Note: the PDK is modified. The flow below ran on ASAP7 with modified .lib files, in which the cells' delays, pin capacitances and power were randomly rescaled. The results are therefore not those of the original ASAP7. The other PDK files (.lef, .gds, wire RC) are unchanged.

<file path="config.mk">
export PLATFORM = asap7
export DESIGN_NAME = uart_tx
export DESIGN_NICKNAME = d
export VERILOG_FILES = /design/src/rtl/uart_tx.sv
export SDC_FILE = /design/constraint.sdc
export NUM_CORES = 1
export LEC_CHECK = 0
export ABC_AREA = 1
export BUFFER_PORTS_ARGS = -buffer_cell BUFx4_ASAP7_75t_R
export CELL_PAD_IN_SITES_DETAIL_PLACEMENT = 0
export CELL_PAD_IN_SITES_GLOBAL_PLACEMENT = 1
export CORE_ASPECT_RATIO = 1.4
export CORE_MARGIN = 0.5
export CORE_UTILIZATION = 41
export CORNER = TC
export CTS_CLUSTER_DIAMETER = 10
export CTS_CLUSTER_SIZE = 16
export DETAILED_ROUTE_END_ITERATION = 10
export PLACE_DENSITY = 0.8
export SLEW_MARGIN = 20
export SYNTH_ARGS = -nofsm -noshare
export SYNTH_HDL_FRONTEND = slang
export SYNTH_SLANG_ARGS = --single-unit
export TC_NLDM_LIB_FILES = /design/modified/asap7sc7p5t_AO_RVT_TT_nldm_211120.lib /design/modified/asap7sc7p5t_INVBUF_RVT_TT_nldm_220122.lib /design/modified/asap7sc7p5t_OA_RVT_TT_nldm_211120.lib /design/modified/asap7sc7p5t_SIMPLE_RVT_TT_nldm_211120.lib /design/modified/asap7sc7p5t_SEQ_RVT_TT_nldm_220123.lib
export TNS_END_PERCENT = 1
</file>
<file path="constraint.sdc">
# times in ps, capacitances in fF
create_clock -name clk -period 124 [get_ports clk]
set_clock_uncertainty 20 [all_clocks]
set_input_delay 31 -clock clk [delete_from_list [all_inputs] [get_ports clk]]
set_output_delay 31 -clock clk [all_outputs]
set_load 2 [all_outputs]
</file>
<file path="src/rtl/uart_tx.sv">
// UART transmitter: 8N1/8N2 framing, LSB first, fixed CLKS_PER_BIT, registered serial output.
// Define UART_TX_PARITY_EN to insert an even-parity bit between the data bits and the stop bit(s).
module uart_tx #(
  parameter int CLKS_PER_BIT = 4,
  parameter int STOP_BITS    = 1,
  parameter int GAP_CYCLES   = 2
) (
  input  logic       clk,
  input  logic       rst_n,
  input  logic [7:0] in_tx_data,
  input  logic       in_tx_en,
  output logic       out_serial,
  output logic       out_tx_busy,
  output logic       out_tx_done
);

  localparam int CW = (CLKS_PER_BIT > 1) ? $clog2(CLKS_PER_BIT) : 1;
  localparam int GW = (GAP_CYCLES > 1) ? $clog2(GAP_CYCLES) : 1;
  localparam logic [CW-1:0] CNT_LAST  = CW'(CLKS_PER_BIT - 1);
  localparam logic [GW-1:0] GAP_LAST  = GW'(GAP_CYCLES - 1);
  localparam logic [2:0]    STOP_LAST = 3'(STOP_BITS - 1);

`ifdef UART_TX_PARITY_EN
  typedef enum logic [2:0] {S_IDLE, S_START, S_DATA, S_PARITY, S_STOP, S_GAP} state_t;
  logic parity_q, parity_d;
`else
  typedef enum logic [2:0] {S_IDLE, S_START, S_DATA, S_STOP, S_GAP} state_t;
`endif

  state_t        state_q, state_d;
  logic [CW-1:0] cnt_q, cnt_d;
  logic [2:0]    bit_q, bit_d;
  logic [GW-1:0] gap_q, gap_d;
  logic [7:0]    shift_q, shift_d;
  logic          serial_q, serial_d;
  logic          busy_q, busy_d;
  logic          done_q, done_d;
  logic          bit_end;
  logic          accept;

  assign bit_end = (cnt_q == CNT_LAST);

  always_ff @(posedge clk) begin
    if (!rst_n) begin
      state_q  <= S_IDLE;
      cnt_q    <= '0;
      bit_q    <= '0;
      gap_q    <= '0;
      shift_q  <= '0;
      serial_q <= 1'b1;
      busy_q   <= 1'b0;
      done_q   <= 1'b0;
`ifdef UART_TX_PARITY_EN
      parity_q <= 1'b0;
`endif
    end else begin
      state_q  <= state_d;
      cnt_q    <= cnt_d;
      bit_q    <= bit_d;
      gap_q    <= gap_d;
      shift_q  <= shift_d;
      serial_q <= serial_d;
      busy_q   <= busy_d;
      done_q   <= done_d;
`ifdef UART_TX_PARITY_EN
      parity_q <= parity_d;
`endif
    end
  end

  always_comb begin
    state_d = state_q;
    cnt_d   = '0;
    bit_d   = '0;
    gap_d   = '0;
    shift_d = shift_q;
    accept  = 1'b0;
    case (state_q)
      S_IDLE: begin
        if (in_tx_en) begin
          state_d = S_START;
          accept  = 1'b1;
        end
      end
      S_START: begin
        cnt_d = bit_end ? '0 : cnt_q + 1'b1;
        if (bit_end) state_d = S_DATA;
      end
      S_DATA: begin
        cnt_d = bit_end ? '0 : cnt_q + 1'b1;
        bit_d = bit_end ? bit_q + 3'd1 : bit_q;
        if (bit_end) begin
          shift_d = {1'b0, shift_q[7:1]};
`ifdef UART_TX_PARITY_EN
          if (bit_q == 3'd7) state_d = S_PARITY;
`else
          if (bit_q == 3'd7) state_d = S_STOP;
`endif
        end
      end
`ifdef UART_TX_PARITY_EN
      S_PARITY: begin
        cnt_d = bit_end ? '0 : cnt_q + 1'b1;
        if (bit_end) state_d = S_STOP;
      end
`endif
      S_STOP: begin
        cnt_d = bit_end ? '0 : cnt_q + 1'b1;
        if (bit_end) begin
          if (bit_q == STOP_LAST) state_d = S_GAP;
          else bit_d = bit_q + 3'd1;
        end else begin
          bit_d = bit_q;
        end
      end
      S_GAP: begin
        // The closing GAP edge doubles as an idle edge, so held-enable frames sit exactly GAP_CYCLES apart.
        if (gap_q == GAP_LAST) begin
          if (in_tx_en) begin
            state_d = S_START;
            accept  = 1'b1;
          end else begin
            state_d = S_IDLE;
          end
        end else begin
          gap_d = gap_q + 1'b1;
        end
      end
      default: state_d = S_IDLE;
    endcase
    if (accept) shift_d = in_tx_data;
`ifdef UART_TX_PARITY_EN
    parity_d = accept ? ^in_tx_data : parity_q;
`endif
  end

  // Outputs are decoded from the next state so the registered line moves on the same edge as the FSM.
  always_comb begin
    serial_d = 1'b1;
    busy_d   = 1'b0;
    done_d   = (state_d == S_GAP) && (state_q != S_GAP);
    case (state_d)
      S_START: begin
        serial_d = 1'b0;
        busy_d   = 1'b1;
      end
      S_DATA: begin
        serial_d = shift_d[0];
        busy_d   = 1'b1;
      end
`ifdef UART_TX_PARITY_EN
      S_PARITY: begin
        serial_d = parity_d;
        busy_d   = 1'b1;
      end
`endif
      S_STOP:  busy_d = 1'b1;
      default: serial_d = 1'b1;
    endcase
  end

  assign out_serial  = serial_q;
  assign out_tx_busy = busy_q;
  assign out_tx_done = done_q;

endmodule

</file>
<file path="asap7_excerpts/config.mk">
# Excerpt of asap7/config.mk
# A value set with ?= is a default, which the design's own settings replace.
export DONT_USE_CELLS          = *x1p*_ASAP7* *xp*_ASAP7*
export DONT_USE_CELLS          += SDF* ICG*
export PLACE_DENSITY ?= 0.60
export MIN_ROUTING_LAYER       ?= M2
export MIN_CLK_ROUTING_LAYER   ?= M4
export MAX_ROUTING_LAYER       ?= M7
</file>
<file path="asap7_excerpts/tech.lef">
# Excerpt of asap7/lef/asap7_tech_1x_201209.lef
LAYER M1
  TYPE ROUTING ;
  DIRECTION VERTICAL ;
  PITCH 0.036 ;
  WIDTH 0.018 ;
END M1
LAYER M2
  TYPE ROUTING ;
  DIRECTION HORIZONTAL ;
  WIDTH 0.018 ;
  PITCH 0.045 0.036 ;
END M2
LAYER M3
  TYPE ROUTING ;
  DIRECTION VERTICAL ;
  PITCH 0.036 ;
  WIDTH 0.018 ;
END M3
LAYER M4
  TYPE ROUTING ;
  DIRECTION HORIZONTAL ;
  PITCH 0.048 ;
  WIDTH 0.024 ;
END M4
LAYER M5
  TYPE ROUTING ;
  DIRECTION VERTICAL ;
  PITCH 0.048 ;
  WIDTH 0.024 ;
END M5
LAYER M6
  TYPE ROUTING ;
  DIRECTION HORIZONTAL ;
  PITCH 0.064 ;
  WIDTH 0.032 ;
END M6
LAYER M7
  TYPE ROUTING ;
  DIRECTION VERTICAL ;
  PITCH 0.064 ;
  WIDTH 0.032 ;
  TYPE ROUTING ;
  DIRECTION VERTICAL ;
END M7
# Excerpt of asap7/lef/asap7sc7p5t_28_R_1x_220121a.lef
SITE asap7sc7p5t
  CLASS CORE ;
  SIZE 0.054 BY 0.270 ;
END asap7sc7p5t
</file>
<file path="asap7_excerpts/setRC.tcl">
# Excerpt of asap7/setRC.tcl
# Resistance in kohm and capacitance in fF, per um of wire. Final timing uses extracted values instead.
set_layer_rc -layer M2 -resistance 4.62311E-02 -capacitance 1.84542E-01
set_layer_rc -layer M3 -resistance 3.63251E-02 -capacitance 1.53955E-01
set_layer_rc -layer M4 -resistance 2.03083E-02 -capacitance 1.89434E-01
set_layer_rc -layer M5 -resistance 1.93005E-02 -capacitance 1.71593E-01
set_layer_rc -layer M6 -resistance 1.18619E-02 -capacitance 1.76146E-01
set_layer_rc -layer M7 -resistance 1.25311E-02 -capacitance 1.47030E-01
set_wire_rc -signal -resistance 3.23151E-02 -capacitance 1.73323E-01
set_wire_rc -clock -resistance 5.13971E-02 -capacitance 1.44549E-01
</file>
<file path="asap7_excerpts/modified/cells.lib">
/* modified .lib: these are not the original PDK's values */
/* Excerpt of the modified library that the flow read. Cells: for some kinds of gate, the type with
   the most instances after synthesis of the first run. It also covers part of the worst setup path
   after synthesis of the first run. Delay tables are given for some arcs of that path, cut to the
   rows and columns near its slews and loads. Further tables are examples, with their first few
   index points only. All files have the units and conditions of the first. Everything else is left
   out. */
/* /design/modified/asap7sc7p5t_AO_RVT_TT_nldm_211120.lib (modified) */
library (asap7sc7p5t_AO_RVT_TT_nldm_211120) {
  delay_model : table_lookup;
  capacitive_load_unit (1,ff);
  leakage_power_unit : "1pW";
  time_unit : "1ps";
  voltage_unit : "1V";
  nom_voltage : 0.7;
  lu_table_template (delay_template_7x7_x1) {
    variable_1 : input_net_transition;
    variable_2 : total_output_net_capacitance;
  }
  power_lut_template (power_template_7x7_x1) {
    variable_1 : input_transition_time;
    variable_2 : total_output_net_capacitance;
  }
  cell (AOI21x1_ASAP7_75t_R) {
    area : 0.11664;
    leakage_power () {
      value : 158.699;
    }
    pin (Y) {
      direction : output;
      function : "(!A1 * !B) + (!A2 * !B)";
      timing () {
        related_pin : "A1";
        timing_sense : negative_unate;
        timing_type : combinational;
        cell_rise (delay_template_7x7_x1) {
          index_1 ("5, 10, 20");
          index_2 ("0.36, 0.72, 1.44");
          values ( \
            "5.01663, 5.95481, 7.75749", \
            "5.78237, 6.71165, 8.52512", \
            "6.9249, 8.04358, 10.0588" \
          );
        }
      }
      internal_power () {
        related_pin : "B";
        when : "(!A1 * !A2)";
        rise_power (power_template_7x7_x1) {
          index_1 ("5, 10");
          index_2 ("0.36, 0.72");
          values ( \
            "0.415997, 0.422471", \
            "0.406576, 0.414626" \
          );
        }
      }
    }
    pin (A1) {
      direction : input;
      capacitance : 0.756514;
    }
    pin (A2) {
      direction : input;
      capacitance : 0.655037;
    }
    pin (B) {
      direction : input;
      capacitance : 0.771372;
    }
  }
}
/* /design/modified/asap7sc7p5t_INVBUF_RVT_TT_nldm_220122.lib (modified) */
library (asap7sc7p5t_INVBUF_RVT_TT_nldm_211120) {
  lu_table_template (delay_template_7x7_x1) {
    variable_1 : input_net_transition;
    variable_2 : total_output_net_capacitance;
  }
  cell (BUFx6f_ASAP7_75t_R) {
    area : 0.1458;
    leakage_power () {
      value : 237.378;
    }
    pin (Y) {
      direction : output;
      function : "A";
      timing () {
        related_pin : "A";
        timing_sense : positive_unate;
        timing_type : combinational;
        cell_rise (delay_template_7x7_x1) {
          index_1 ("5, 10");
          index_2 ("2.88, 5.76");
          values ( \
            "8.0789, 9.41072", \
            "9.03094, 10.36" \
          );
        }
      }
    }
    pin (A) {
      direction : input;
      capacitance : 1.03447;
    }
  }
  cell (INVx1_ASAP7_75t_R) {
    area : 0.04374;
    leakage_power () {
      value : 48.6009;
    }
    pin (Y) {
      direction : output;
      function : "!A";
    }
    pin (A) {
      direction : input;
      capacitance : 0.495942;
    }
  }
  cell (INVx2_ASAP7_75t_R) {
    area : 0.05832;
    pin (Y) {
      direction : output;
      function : "!A";
      timing () {
        related_pin : "A";
        timing_sense : negative_unate;
        timing_type : combinational;
        cell_rise (delay_template_7x7_x1) {
          index_1 ("10, 20");
          index_2 ("1.44, 2.88, 5.76");
          values ( \
            "6.20951, 8.39055, 12.7056", \
            "8.30302, 11.1144, 15.5854" \
          );
        }
      }
    }
    pin (A) {
      direction : input;
      capacitance : 0.954248;
    }
  }
}
/* /design/modified/asap7sc7p5t_OA_RVT_TT_nldm_211120.lib (modified) */
library (asap7sc7p5t_OA_RVT_TT_nldm_211120) {
  lu_table_template (delay_template_7x7_x1) {
    variable_1 : input_net_transition;
    variable_2 : total_output_net_capacitance;
  }
  cell (OAI21x1_ASAP7_75t_R) {
    area : 0.11664;
    leakage_power () {
      value : 121.874;
    }
    pin (Y) {
      direction : output;
      function : "(!A1 * !A2) + (!B)";
      timing () {
        related_pin : "A1";
        timing_sense : negative_unate;
        timing_type : combinational;
        cell_rise (delay_template_7x7_x1) {
          index_1 ("5, 10");
          index_2 ("0.72, 1.44");
          values ( \
            "6.92217, 8.83154", \
            "7.93856, 9.86709" \
          );
        }
      }
    }
    pin (A1) {
      direction : input;
      capacitance : 0.734184;
    }
    pin (A2) {
      direction : input;
      capacitance : 0.628648;
    }
    pin (B) {
      direction : input;
      capacitance : 0.825455;
    }
  }
}
/* /design/modified/asap7sc7p5t_SIMPLE_RVT_TT_nldm_211120.lib (modified) */
library (asap7sc7p5t_SIMPLE_RVT_TT_nldm_211120) {
  lu_table_template (delay_template_7x7_x1) {
    variable_1 : input_net_transition;
    variable_2 : total_output_net_capacitance;
  }
  power_lut_template (power_template_7x7_x1) {
    variable_1 : input_transition_time;
    variable_2 : total_output_net_capacitance;
  }
  cell (AND2x4_ASAP7_75t_R) {
    area : 0.1458;
    leakage_power () {
      value : 356.492;
    }
    pin (Y) {
      direction : output;
      function : "(A * B)";
      timing () {
        related_pin : "B";
        timing_sense : positive_unate;
        timing_type : combinational;
        cell_rise (delay_template_7x7_x1) {
          index_1 ("5, 10, 20, 40");
          index_2 ("2.88, 5.76");
          values ( \
            "15.314, 18.2599", \
            "16.5467, 19.4825", \
            "19.1692, 22.0975", \
            "23.1835, 26.1851" \
          );
        }
      }
    }
    pin (A) {
      direction : input;
      capacitance : 0.838712;
    }
    pin (B) {
      direction : input;
      capacitance : 0.808862;
    }
  }
  cell (AND4x1_ASAP7_75t_R) {
    area : 0.10206;
    pin (Y) {
      direction : output;
      function : "(A * B * C * D)";
      timing () {
        related_pin : "A";
        timing_sense : positive_unate;
        timing_type : combinational;
        cell_rise (delay_template_7x7_x1) {
          index_1 ("10, 20");
          index_2 ("1.44, 2.88, 5.76");
          values ( \
            "26.0115, 31.7106, 41.7622", \
            "28.1282, 33.8501, 43.9058" \
          );
        }
      }
    }
    pin (A) {
      direction : input;
      capacitance : 0.487588;
    }
    pin (B) {
      direction : input;
      capacitance : 0.453067;
    }
    pin (C) {
      direction : input;
      capacitance : 0.450429;
    }
    pin (D) {
      direction : input;
      capacitance : 0.465579;
    }
  }
  cell (NAND2x1_ASAP7_75t_R) {
    area : 0.08748;
    leakage_power () {
      value : 81.1996;
    }
    pin (Y) {
      direction : output;
      function : "(!A) + (!B)";
      timing () {
        related_pin : "A";
        timing_sense : negative_unate;
        timing_type : combinational;
        cell_rise (delay_template_7x7_x1) {
          index_1 ("5, 10, 20");
          index_2 ("0.72, 1.44");
          values ( \
            "5.29232, 6.80406", \
            "6.16717, 7.72854", \
            "8.03286, 9.5648" \
          );
        }
      }
      internal_power () {
        related_pin : "B";
        rise_power (power_template_7x7_x1) {
          index_1 ("5, 10, 20");
          index_2 ("0.72, 1.44, 2.88");
          values ( \
            "0.254002, 0.264106, 0.27229", \
            "0.24401, 0.251926, 0.261083", \
            "0.234125, 0.240148, 0.249272" \
          );
        }
      }
    }
    pin (A) {
      direction : input;
      capacitance : 0.881263;
    }
    pin (B) {
      direction : input;
      capacitance : 0.881395;
    }
  }
  cell (NOR2x1_ASAP7_75t_R) {
    area : 0.08748;
    leakage_power () {
      value : 54.1614;
    }
    pin (Y) {
      direction : output;
      function : "(!A * !B)";
    }
    pin (A) {
      direction : input;
      capacitance : 0.720979;
    }
    pin (B) {
      direction : input;
      capacitance : 0.73237;
    }
  }
  cell (NOR2x2_ASAP7_75t_R) {
    area : 0.1458;
    pin (Y) {
      direction : output;
      function : "(!A * !B)";
      timing () {
        related_pin : "B";
        timing_sense : negative_unate;
        timing_type : combinational;
        cell_fall (delay_template_7x7_x1) {
          index_1 ("20, 40");
          index_2 ("1.44, 2.88, 5.76");
          values ( \
            "7.43639, 9.41535, 12.6105", \
            "9.7134, 12.4371, 16.596" \
          );
        }
      }
    }
    pin (A) {
      direction : input;
      capacitance : 1.39017;
    }
    pin (B) {
      direction : input;
      capacitance : 1.4766;
    }
  }
}
/* /design/modified/asap7sc7p5t_SEQ_RVT_TT_nldm_220123.lib (modified) */
library (asap7sc7p5t_SEQ_RVT_TT_nldm_220123) {
  lu_table_template (delay_template_7x7) {
    variable_1 : input_net_transition;
    variable_2 : total_output_net_capacitance;
  }
  power_lut_template (passive_power_template_7x1) {
    variable_1 : input_transition_time;
  }
  cell (DFFHQNx1_ASAP7_75t_R) {
    area : 0.2916;
    leakage_power () {
      value : 181.492;
    }
    pin (QN) {
      direction : output;
      function : "IQN";
      timing () {
        related_pin : "CLK";
        timing_sense : non_unate;
        timing_type : rising_edge;
        cell_rise (delay_template_7x7) {
          index_1 ("5, 10");
          index_2 ("2.88, 5.76");
          values ( \
            "30.4444, 37.2313", \
            "31.3282, 38.1141" \
          );
        }
      }
    }
    pin (CLK) {
      direction : input;
      capacitance : 0.327568;
      internal_power () {
        when : "(!D * !QN)";
        fall_power (passive_power_template_7x1) {
          index_1 ("5, 10, 20");
          values ( \
            "0.614006, 0.610333, 0.604021" \
          );
        }
      }
    }
    pin (D) {
      direction : input;
      capacitance : 0.385587;
    }
    ff (IQN,IQNN) {
      clocked_on : "CLK";
      next_state : "!D";
    }
  }
}
</file>
(results with the modified .lib)
; Yosys cells after proc, flatten, opt, wreduce, memory -nomap -nowiden
; Cells that the tools add are included.
[op_classes]
n_addsub = 3
eq_ne = 13
mux = 21
bitwise_logic = 3
reduce_logical = 11
[op_table]
columns = cell, count
row1 = two-way mux 3 bit, 10
row2 = two-way mux 8 bit, 3
row3 = one-hot mux 3 bit (5 select lines), 1
row4 = == test 3 x 2 -> 1 bit (second input constant), 4
row5 = OR reduction 3 bit, 4
row6 = == test 3 bit (second input constant), 3
row7 = == test 3 x 1 -> 1 bit (second input constant), 2
row8 = zero test 3 bit, 2
row9 = one-hot mux 3 bit (2 select lines), 1
row10 = two-way mux 1 bit, 4
row11 = != test 2 bit (second input constant), 2
row12 = one-hot mux 1 bit (2 select lines), 2
row13 = AND reduction 2 bit, 2
row14 = nonzero test 2 bit, 2
row15 = adder 3 x 1 -> 3 bit (second input constant), 1
row16 = != test 3 bit (second input constant), 1
row17 = NOT 1 bit, 3
row18 = adder 2 x 1 -> 2 bit (second input constant), 1
row19 = == test 2 bit (second input constant), 1
row20 = adder 1 bit (second input constant), 1
row21 = logical AND 1 bit, 1
[totals]
regBits = 20
output_inout_bits = 3
elab_cells = 60

; Logic depth before layout (Yosys ltp)
; Gate-level depths: netlist of the first run.
[logic_depth]
word_depth = 7
ltp_mapped = 9
ltp_nobuf = 9

; Worst setup path before layout of the first run
; Ideal clock, no wire load.
[synth_timing]
path_kind = register to register
startpoint = reg cnt_q[0]
endpoint = reg cnt_q[0]
setup_time_ps = 6.0
arrival_ps = 96.4
required_ps = 98.0
path_slack_ps = 1.6
path_stages_with_launch = 5
n_path_buf = 0
synth_period_minus_slack_ps = 122.4
path_cell_list = DFFHQNx1 -> NOR2x2 -> INVx2 -> AND4x1 -> AND2x4
[synth_between]
elab_chain_cells = 2
word_cells_on_any_way = 3
classes_between = add/sub (1) / eq/ne (1) / reduce/logical (1)
[synth_rtl]
columns = item, line_no
row1 = "start, declared", 31  ; logic [CW-1:0] cnt_q, cnt_d;
row2 = "start signal, assigned", 58  ; cnt_q <= cnt_d;
row3 = == test 2 bit, 41  ; assign bit_end = (cnt_q == CNT_LAST);
row4 = OR reduction 3 bit (no source line), --
; Parallel ways exist; a longest one is shown, timed or not.
; A chain may end at the register's enable or synchronous reset.

; Worst setup path in the final report of the first run
[layout_timing]
startpoint = reg state_q[1]
endpoint = reg shift_q[0]
[layout_between]
elab_chain_cells = 3
word_cells_on_any_way = 6
classes_between = eq/ne (2) / mux (3) / reduce/logical (1)
[layout_rtl]
columns = item, line_no
row1 = "start, declared", 30  ; state_t state_q, state_d;
row2 = "start signal, assigned", 57  ; state_q <= state_d;
row3 = == test 3 bit (tied with other cells), 78  ; case (state_q)
row4 = one-hot mux 1 bit (2 select lines) / two-way mux 8 bit (equally long branches), 78
row5 = two-way mux 8 bit (*), 131  ; if (accept) shift_d = in_tx_data;
row6 = "end signal, assigned", 61  ; shift_q <= shift_d;
row7 = "end, declared", 34  ; logic [7:0] shift_q, shift_d;
; Every way passes the cells marked *; elsewhere a longest branch is shown, timed or not. The select of a mux whose other input is x is not followed.

; Use of the excerpt's cells after synthesis of the first run
[synth_cell_usage]
columns = cell_type, count, area_um2
row1 = NAND2x1, 22, 1.925
row2 = DFFHQNx1, 20, 5.832
row3 = INVx1, 18, 0.787
row4 = AOI21x1, 12, 1.400
row5 = NOR2x1, 11, 0.962
row6 = OAI21x1, 6, 0.700
row7 = NOR2x2, 5, 0.729
row8 = INVx2, 4, 0.233
row9 = AND2x4, 3, 0.437
row10 = AND4x1, 2, 0.204
row11 = BUFx6f, 1, 0.146
row12 = other types (8), 18, 2.464
row13 = total, 122, 15.819

; Slew, load and delay along the worst setup path after synthesis of the first run
; Ideal clock, no wire load.
[synth_launch]
path_kind = register to register
launch_clock_arrival_ps = 0.0
[synth_path_arcs]
columns = cell_type, pins, edge_in_out, input_slew_ps, load_fF, arc_delay_ps, t_out_ps
row1 = DFFHQNx1, CLK -> QN, rise -> rise, 0.0, 3.20, 30.3, 30.3
row2 = NOR2x2, B -> Y, rise -> fall, 20.3, 5.55, 12.4, 42.7
row3 = INVx2, A -> Y, fall -> rise, 15.8, 3.05, 10.2, 52.9
row4 = AND4x1, A -> Y, rise -> rise, 12.6, 1.62, 27.3, 80.2
row5 = AND2x4, B -> Y, rise -> rise, 18.4, 0.39, 16.2, 96.4
[synth_path_end]
arrival_ps = 96.4
required_ps = 98.0
path_slack_ps = 1.6

(results with the modified .lib)
==> results.cfg, run 1 <==
[job]
cap_viol_max_count = 0

[synth]
synth.top_cell.area_share_pct = 36.9
syn_inst = 122
seq_area_frac_synth_pct = 36.9
synth_cell_type_count = 19
yosys_warnings = 1
yosysMostFrequentCell = NAND2x1
ys_async_sr_fraction_pct = 0
synth_ff_type = DFFHQNx1
synthTopCellsByArea = DFFHQNx1 (37%), NAND2x1 (12%), AOI21x1 (8.8%)
syn_area_um2 = 15.8
avgSynthCellArea_um2 = 0.130
ys_ff_latch = 20
syn_nets = 133
ys_top_cells_by_count = NAND2x1 (22), DFFHQNx1 (20), INVx1 (18)
synth_top_area_cell = DFFHQNx1

[die]
initial_core_util_pct = 41.9
die_x_um = 6.25
die_h_um = 8.35
core_area_um2 = 37.8
num_rows = 27
die-area_um2 = 52.2
io_pins = 14

[routing]
wl_m4_um = 6
drc = 0
routed_wl_um = 233
wl_m3_um = 138
vias = 992
drtIter0Drc = 2
wl_m2_um = 82
routed.top_layer = M5
routed_via_density = 4.82
firstDrtPassIters = 2
drtAntennaViolNets = 0
wl_per_cell_um = 1.13

[worst_setup_path]
worstPathRequired_ps = 121
path_class = reg2reg
cp_cell_sequence = NOR2x2, NAND3x1, INVx2, NAND2x1, AOI21x1, AND2x4
cpPeakStageDelay_ps = 35
start_kind = flop
crit_path_end_kind = flop
crit_buf_inv = 1
crit_family = simple AND/OR/NAND/NOR gates
crit_slowest_cell = DFFHQNx1
path_max_fanout = 4
cp.arrival_ps = 118

[clocking]
h-tree-depth = 1
clock-sinks = 20
worstSkewPairLatency_ps = 23
clk_path_buf_depth = 2
ctsHoldBuffers = 0
clk_pin_slew_ps = 16
cts_buffers = 3
root_buffer = BUFx2
tritoncts = done

[finish]
instances_no_fill = 206
finalNetCount = 164
area_growth_pct = 27.7
nFillCells = 219
layout-drive-gt1-share_pct = 31.6
n_antenna_cell = 0

[power_and_ir_drop]
p_leak_nw = 14.4
ir_drop_mv = 5.88
power_density_mw_per_mm2 = 19700

[timing]
postLayoutSetupSlackWorst_ps = 3.02
drv_slew = 0
slew-limit-headroom_pct = 91.2
tightest_slew_ps = 28.3
rsz0062_at_grt = yes
post-route-period-util_pct = 97.6
tns_ps = 0
fmax_ghz = 8.27
finalSetupViolCount = 0
fin_crit_ps = 121
hold_viol = 0

[global_routing]
grt_pass1_vias = 1099
grt_overflow_total = 0
grt_pass1_wl_um = 426
grt_use_total_pct = 6.64
grt_max_degree = 12

[run_status]
status = finished, final reports clean

[hold_path]
hold_class = in2reg

[place]
place_inst = 198
gp_congestion = 0.493
pre_cts_ws_ps = 2.90
dpl.hpwl_um = 195
port_buffers = 13
-- cell families after synthesis --
logic type,Yosys count,synth area share [%]
AND/OR/NAND/NOR,50,32.9
AO/OA/AOI/OAI,26,21.4
buffers and inverters,26,8.85
flip-flops,20,36.9
-- flip-flops by register name, indices dropped and copies added, names as in the netlist --
name	cells
out_tx_done	1
cnt_q	2
out_serial	1
gap_q	1
out_tx_busy	1
shift_q	8
bit_q	3
state_q	3
-- routing by layer --
metal,up-vias,GRT usage [%]
M1,444,-
M2,513,12.9
M3,25,14.9
M4,10,1.30
M5,0,2.48
M6,0,0
M7,-,0
-- layout make-up --
class	count	area [um^2]	share of cell area, %
Sequential cell	20	5.83	28.9
Multi-Input combinational cell	76	8.59	42.5
Timing Repair Buffer	28	2.64	13.1
Clock buffer	4	0.394	1.95
Tap cell	54	1.57	7.79
Inverter	24	1.18	5.84
-- worst register-to-register path, stage delays in order (launching register included) --
cell	delay, ps
DFFHQNx1	35
NOR2x2	14
NAND3x1	7
INVx2	10
NAND2x1	5
AOI21x1	9
AND2x4	16
-- where the power goes --
part	leakage (nW)	internal, W	total [W]	switching, W
logic	10.6	0.0000445	0.0000765	0.0000320
registers	3.51	0.000217	0.000220	0.00000346
clock network	0.257	0.0000543	0.000102	0.0000474
total	14.4	0.000315	0.000398	0.0000829
-- metrics by stage --
| step | utilization [%] | hold slack, ps | total power [W] | area, um^2 |
|---|---|---|---|---|
| 2_1_floorplan | - | 12.2 | 0.000280 | 15.8 |
| 3_3_place_gp | 51.5 | 12.9 | 0.000301 | 19.5 |
| 3_5_place_dp | 51.5 | 13.5 | 0.000301 | 19.5 |
| 4_1_cts | 52.5 | 2.41 | 0.000398 | 19.9 |
| 5_1_grt | 53.5 | 1.41 | 0.000409 | 20.2 |
| 6_report | 53.5 | 2.69 | 0.000398 | 20.2 |
-- cell usage in the layout, fill, tap and decap left out, types with 4 or more instances in the layout --
master | netlist | final
NAND2x1 | 22 | 22
DFFHQNx1 | 20 | 20
INVx1 | 18 | 18
BUFx3 | 0 | 15
BUFx4 | 0 | 13
AOI21x1 | 12 | 12
NOR2x1 | 11 | 11
OAI21x1 | 6 | 6
AOI22x1 | 6 | 6
NOR2x2 | 5 | 5
INVx2 | 4 | 4
-- final timing paths --
path,from,to,cells after the start,slack (ps)
hold reg to reg,shift_q[6],shift_q[5],3,12
setup reg to reg,state_q[1],shift_q[0],6,3
hold / removal,in_tx_data[1],shift_q[1],3,3
setup / recovery,state_q[1],shift_q[0],6,3
-- timing repair --
action | 4_1_cts | 5_1_grt
setup buffers | 0 | 4
gates resized for setup | 0 | 0
endpoints found under the setup margin | 0 | 9
(Power assumes the default switching activity.)
==> run 2, diff against run 1 <==
Settings changed: CORE_ASPECT_RATIO 1.4 to default.
(results with the modified .lib)
==> run 2 against run 1 <==
Effect of this change:
- setup slack lost 1.2 ps
- via count grew 4.7%
- hold slack gained 0.22 ps
- power shrank 5.1%
- combinational power grew 2%
==> results.cfg, run 2 (synthesized netlist as in run 1, its figures left out) <==
[job]
cap_viol_max_count = 0

[timing]
rsz0062_at_grt = yes
fin_crit_ps = 122
drv_slew = 0
tns_ps = 0
tightest_slew_ps = 26.8
hold_viol = 0
fmax_ghz = 8.19
slew-limit-headroom_pct = 91.6
finalSetupViolCount = 0
post-route-period-util_pct = 98.5
whs_ps = 2.91

[worst_setup_path]
worstPathRequired_ps = 121
crit_path_end_kind = flop
cp_cell_sequence = INVx4, NOR2x2, INVx3, NOR2x2, NAND2x1, NAND2x1, NOR2x1, AOI21x1, NAND2x2
crit_slowest_cell = DFFHQNx1
path_max_fanout = 5
crit_buf_inv = 2
start_kind = flop
cp.arrival_ps = 119
cpPeakStageDelay_ps = 31
path_class = reg2reg
crit_family = simple AND/OR/NAND/NOR gates

[finish]
top_regs = shift_q (8), bit_q (3), state_q (3)
finalNetCount = 167
regMostFlops = shift_q
area_growth_pct = 26.8
n_antenna_cell = 0
largest_reg_flops = 8
layout-drive-gt1-share_pct = 32.9
final_cell_mix = NAND2x1 (22), DFFHQNx1 (20), INVx1 (18), BUFx3 (17), BUFx4 (13)
nFillCells = 205
final_common_cell = NAND2x1

[routing]
routed_wl_um = 227
drc = 0
routed_via_density = 5.22
drtAntennaViolNets = 0
wl_m2_um = 100
drtIter0Drc = 6
firstDrtPassIters = 2
wl_m3_um = 108
wl_per_cell_um = 1.14
wl_m4_um = 10
vias = 1039

[die]
io_pins = 14
initial_core_util_pct = 43.3
die_x_um = 7.21
die_h_um = 7.21
core_area_um2 = 36.6
num_rows = 22
die-area_um2 = 52.0

[place]
dpl.hpwl_um = 186
gp_congestion = 0.479
port_buffers = 13

[clocking]
cts_buffers = 3
clk_pin_slew_ps = 16
ctsResizeCount = 0
clock-sinks = 20
h-tree-depth = 1
clk_path_buf_depth = 2
worstSkewPairLatency_ps = 23
root_buffer = BUFx2
tritoncts = done

[global_routing]
grt_pass1_vias = 1007
grt_max_degree = 13
grt_overflow_total = 0
grt_use_total_pct = 6.26
grt_pass1_wl_um = 395

[power_and_ir_drop]
swShare_pct = 22.4
ir_drop_mv = 4.86
netSwitchingPower_w = 0.0000845
p_seq_share_pct = 58.2
p_int_w = 0.000293
power_density_mw_per_mm2 = 18800
p_clk_share_pct = 21.2
p_leak_nw = 14.5
combPwrFrac_pct = 20.6

[hold_path]
hold_class = in2reg

[run_status]
status = finished, final reports clean
-- run 2: power groups by stage --
stage,combinational (W),sequential (W),clock [W]
floorplan,0.0000548,0.000225,0
global placement,0.0000744,0.000226,0
detailed placement,0.0000747,0.000226,0
CTS,0.0000749,0.000220,0.0000829
global route,0.0000814,0.000220,0.0000879
finish,0.0000778,0.000220,0.0000801
-- run 2: cell type report --
type	instances	area, um^2	area share (%)
multi-input combinational	76	8.59	42.8
sequential	20	5.83	29.1
timing repair buffer	31	2.89	14.4
tap	44	1.28	6.40
inverter	24	1.18	5.89
clock buffer	3	0.219	1.09
clock inverter	1	0.0729	0.363
-- run 2: routing by layer --
metal / GRT usage, % / share of wire [%]
M7: 0 / 0
M6: 0 / 0
M5: 2.90 / 2.6
M4: 1.66 / 4.4
M3: 11.8 / 48
M2: 14.4 / 44
-- run 2: worst paths after layout --
check / start / to / slack [ps] / cells after the start
hold / removal: in_tx_data[2] / shift_q[2] / 3 / 3
setup / recovery: state_q[2] / out_serial / 2 / 9
setup reg to reg: state_q[2] / out_serial / 2 / 9
hold reg to reg: shift_q[3] / shift_q[2] / 13 / 3
-- run 2: worst reg2reg max path: stages, from the launching register on --
cell and delay, ps:
DFFHQNx1 31, INVx4 9, NOR2x2 10, INVx3 6
NOR2x2 8, NAND2x1 6, NAND2x1 4, NOR2x1 8
AOI21x1 10, NAND2x2 5
-- run 2: metrics by stage --
step	instance area [um^2]	std cells	power (W)	util [%]	setup slack, ps
2_1_floorplan	15.8	122	0.000280	-	1.62
3_3_place_gp	19.1	187	0.000301	52.2	1.67
3_5_place_dp	19.1	187	0.000301	52.2	1.71
4_1_cts	19.4	191	0.000378	53.0	0.688
5_1_grt	20.1	199	0.000389	54.9	-1.44
6_report	20.1	199	0.000378	54.9	1.83
-- run 2: timing repair --
action / in CTS / in global routing
setup buffers: 0 / 7
setup endpoints to repair: 0 / 4
hold buffers: 0 / 1
hold endpoints to repair: 0 / 1
==> run 3, diff against run 2 <==
Settings changed: CELL_PAD_IN_SITES_DETAIL_PLACEMENT 0 to 1, CELL_PAD_IN_SITES_GLOBAL_PLACEMENT 1 to 2, CORE_UTILIZATION 41 to 34, GPL_ROUTABILITY_DRIVEN from default to 0.
(results with the modified .lib)
==> run 3 against run 2 <==
Effect of this change:
- first-iteration DRC count rose to 3.5 times the previous value
- count of clock-buffer cells in the layout unchanged
- setup slack worse by 0.60 ps
- final cell count unchanged
- largest power group unchanged
- via count down 3.6%
- register-to-register slack about the same
- flip-flop and latch count unchanged
- sequential share of layout area up 0.19 points
- global-route usage down 0.081 points
- critical path type unchanged
==> results.cfg, run 3 (synthesized netlist as in run 1, its figures left out) <==
[clocking]
clk_path_buf_depth = 2
tritoncts = done
clk_pin_slew_ps = 16
clock-sinks = 20
cts_buffers = 3
h-tree-depth = 1
ctsHoldBuffers = 0
worstSkewPairLatency_ps = 23
root_buffer = BUFx2

[finish]
nFillCells = 303
regMostFlops = shift_q
area_growth_pct = 26.0
multi_input_area_um2 = 8.65
largest_reg_flops = 8
final_common_cell = NAND2x1
ff_latch_area_um2 = 5.83
n_antenna_cell = 0
layout-drive-gt1-share_pct = 31.5
final_cell_mix = NAND2x1 (21), DFFHQNx1 (20), INVx1 (17), BUFx4 (13), AOI21x1 (12)
finalNetCount = 162
top_regs = shift_q (8), bit_q (3), state_q (3)

[timing]
finalSetupViolCount = 0
fmax_ghz = 8.15
tns_ps = 0
fin_crit_ps = 123
tightest_slew_ps = 27.6
postLayoutSetupSlackWorst_ps = 1.23
drv_slew = 0
hold_viol = 0
rsz0062_at_grt = yes
post-route-period-util_pct = 99.0
slew-limit-headroom_pct = 91.4

[worst_setup_path]
worstPathRequired_ps = 121
worstRegToRegCells = 9
timing.rr.end = out_serial
rrSetupSlack_ps = 1
path_max_fanout = 5
cp.arrival_ps = 120
path_class = reg2reg
crit_path_end_kind = flop
start_kind = flop
reg2reg_from = state_q[2]

[power_and_ir_drop]
power_density_mw_per_mm2 = 18500
ir_drop_mv = 3.69
power_w = 0.000369
p_clk_share_pct = 19.9
netSwitchingPower_w = 0.0000827
p_seq_share_pct = 59.7
combPwrFrac_pct = 20.4
p_int_w = 0.000286
swShare_pct = 22.4
p_leak_nw = 14.4

[hold_path]
worstHoldStart = in_tx_data[7]
hold_class = in2reg
min_delay_path_depth = 3
min_delay_worst_endpoint = shift_q[7]

[die]
core_area_um2 = 45.6
io_pins = 14
die_x_um = 7.82
die-area_um2 = 61.2
initial_core_util_pct = 34.7
die_h_um = 7.82
num_rows = 25

[routing]
firstDrtPassIters = 2
drtIter0Drc = 21
routed_via_density = 5.04
vias = 1002
routed_wl_um = 266
wl_per_cell_um = 1.34
drtAntennaViolNets = 0
drc = 0

[place]
pre_cts_ws_ps = 0.0783
port_buffers = 13
dpl.hpwl_um = 216

[global_routing]
grt_use_total_pct = 6.18
grt_overflow_total = 0
grt_pass1_wl_um = 454
grt_max_degree = 11
grt_pass1_vias = 1049

[run_status]
status = finished, final reports clean

[job]
cap_viol_max_count = 0
-- run 3: area by class of cell --
| class | count | share of cell area [%] |
|---|---|---|
| Inverter | 24 | 6.00 |
| Tap cell | 50 | 7.32 |
| Clock buffer | 3 | 1.10 |
| Multi-Input combinational cell | 76 | 43.4 |
| Timing Repair Buffer | 26 | 12.9 |
| Sequential cell | 20 | 29.3 |
-- run 3: power groups by stage --
stage	Sequential (W)	Clock, W	Combinational (W)
floorplan	0.000225	0	0.0000548
global placement	0.000226	0	0.0000741
detailed placement	0.000226	0	0.0000751
CTS	0.000220	0.0000743	0.0000757
global route	0.000220	0.0000800	0.0000787
finish	0.000220	0.0000734	0.0000751
-- run 3: metrics by stage --
stage | instances | hold slack [ps] | cell area [um^2] | utilization [%]
floorplan | 122 | 12.2 | 15.8 | -
global placement | 192 | 12.8 | 19.2 | 42.2
detailed placement | 192 | 13.4 | 19.2 | 42.2
CTS | 197 | 2.25 | 19.7 | 43.2
global route | 199 | 1.17 | 19.9 | 43.7
finish | 199 | 2.27 | 19.9 | 43.7
-- run 3: layer usage --
metal / vias up / wire (um) / global-route usage [%]
M1: 439 / - / -
M2: 531 / 112 / 13.8
M3: 21 / 136 / 12.1
M4: 11 / 9 / 1.62
M5: 0 / 7 / 2.50
M6: 0 / 0 / 0
M7: - / 0 / 0
-- run 3: worst max-delay path, stage by stage, from the launching register on --
cell and delay, ps:
DFFHQNx1 31, INVx4 9, NOR2x2 10, INVx3 7, NOR2x2 7, NAND2x1 6, NAND2x1 4, NOR2x1 7
AOI21x1 9, NAND2x2 6
-- run 3: worst max-delay path by stage --
stage                           from          to  slack (ps)
after floorplan             cnt_q[0]    cnt_q[0]           2
after global placement      cnt_q[1]    cnt_q[1]           1
after detailed placement    cnt_q[1]    cnt_q[1]        0.08
after CTS                 state_q[2]  out_serial           1
after global routing      state_q[2]  out_serial          -4
final                     state_q[2]  out_serial           1
-- run 3: what timing repair did --
action | CTS | global route
endpoints found under the setup margin | 2 | 11
pin swaps | 2 | 9
gates cloned | 0 | 0
setup buffers | 2 | 2
gates resized for setup | 0 | 2
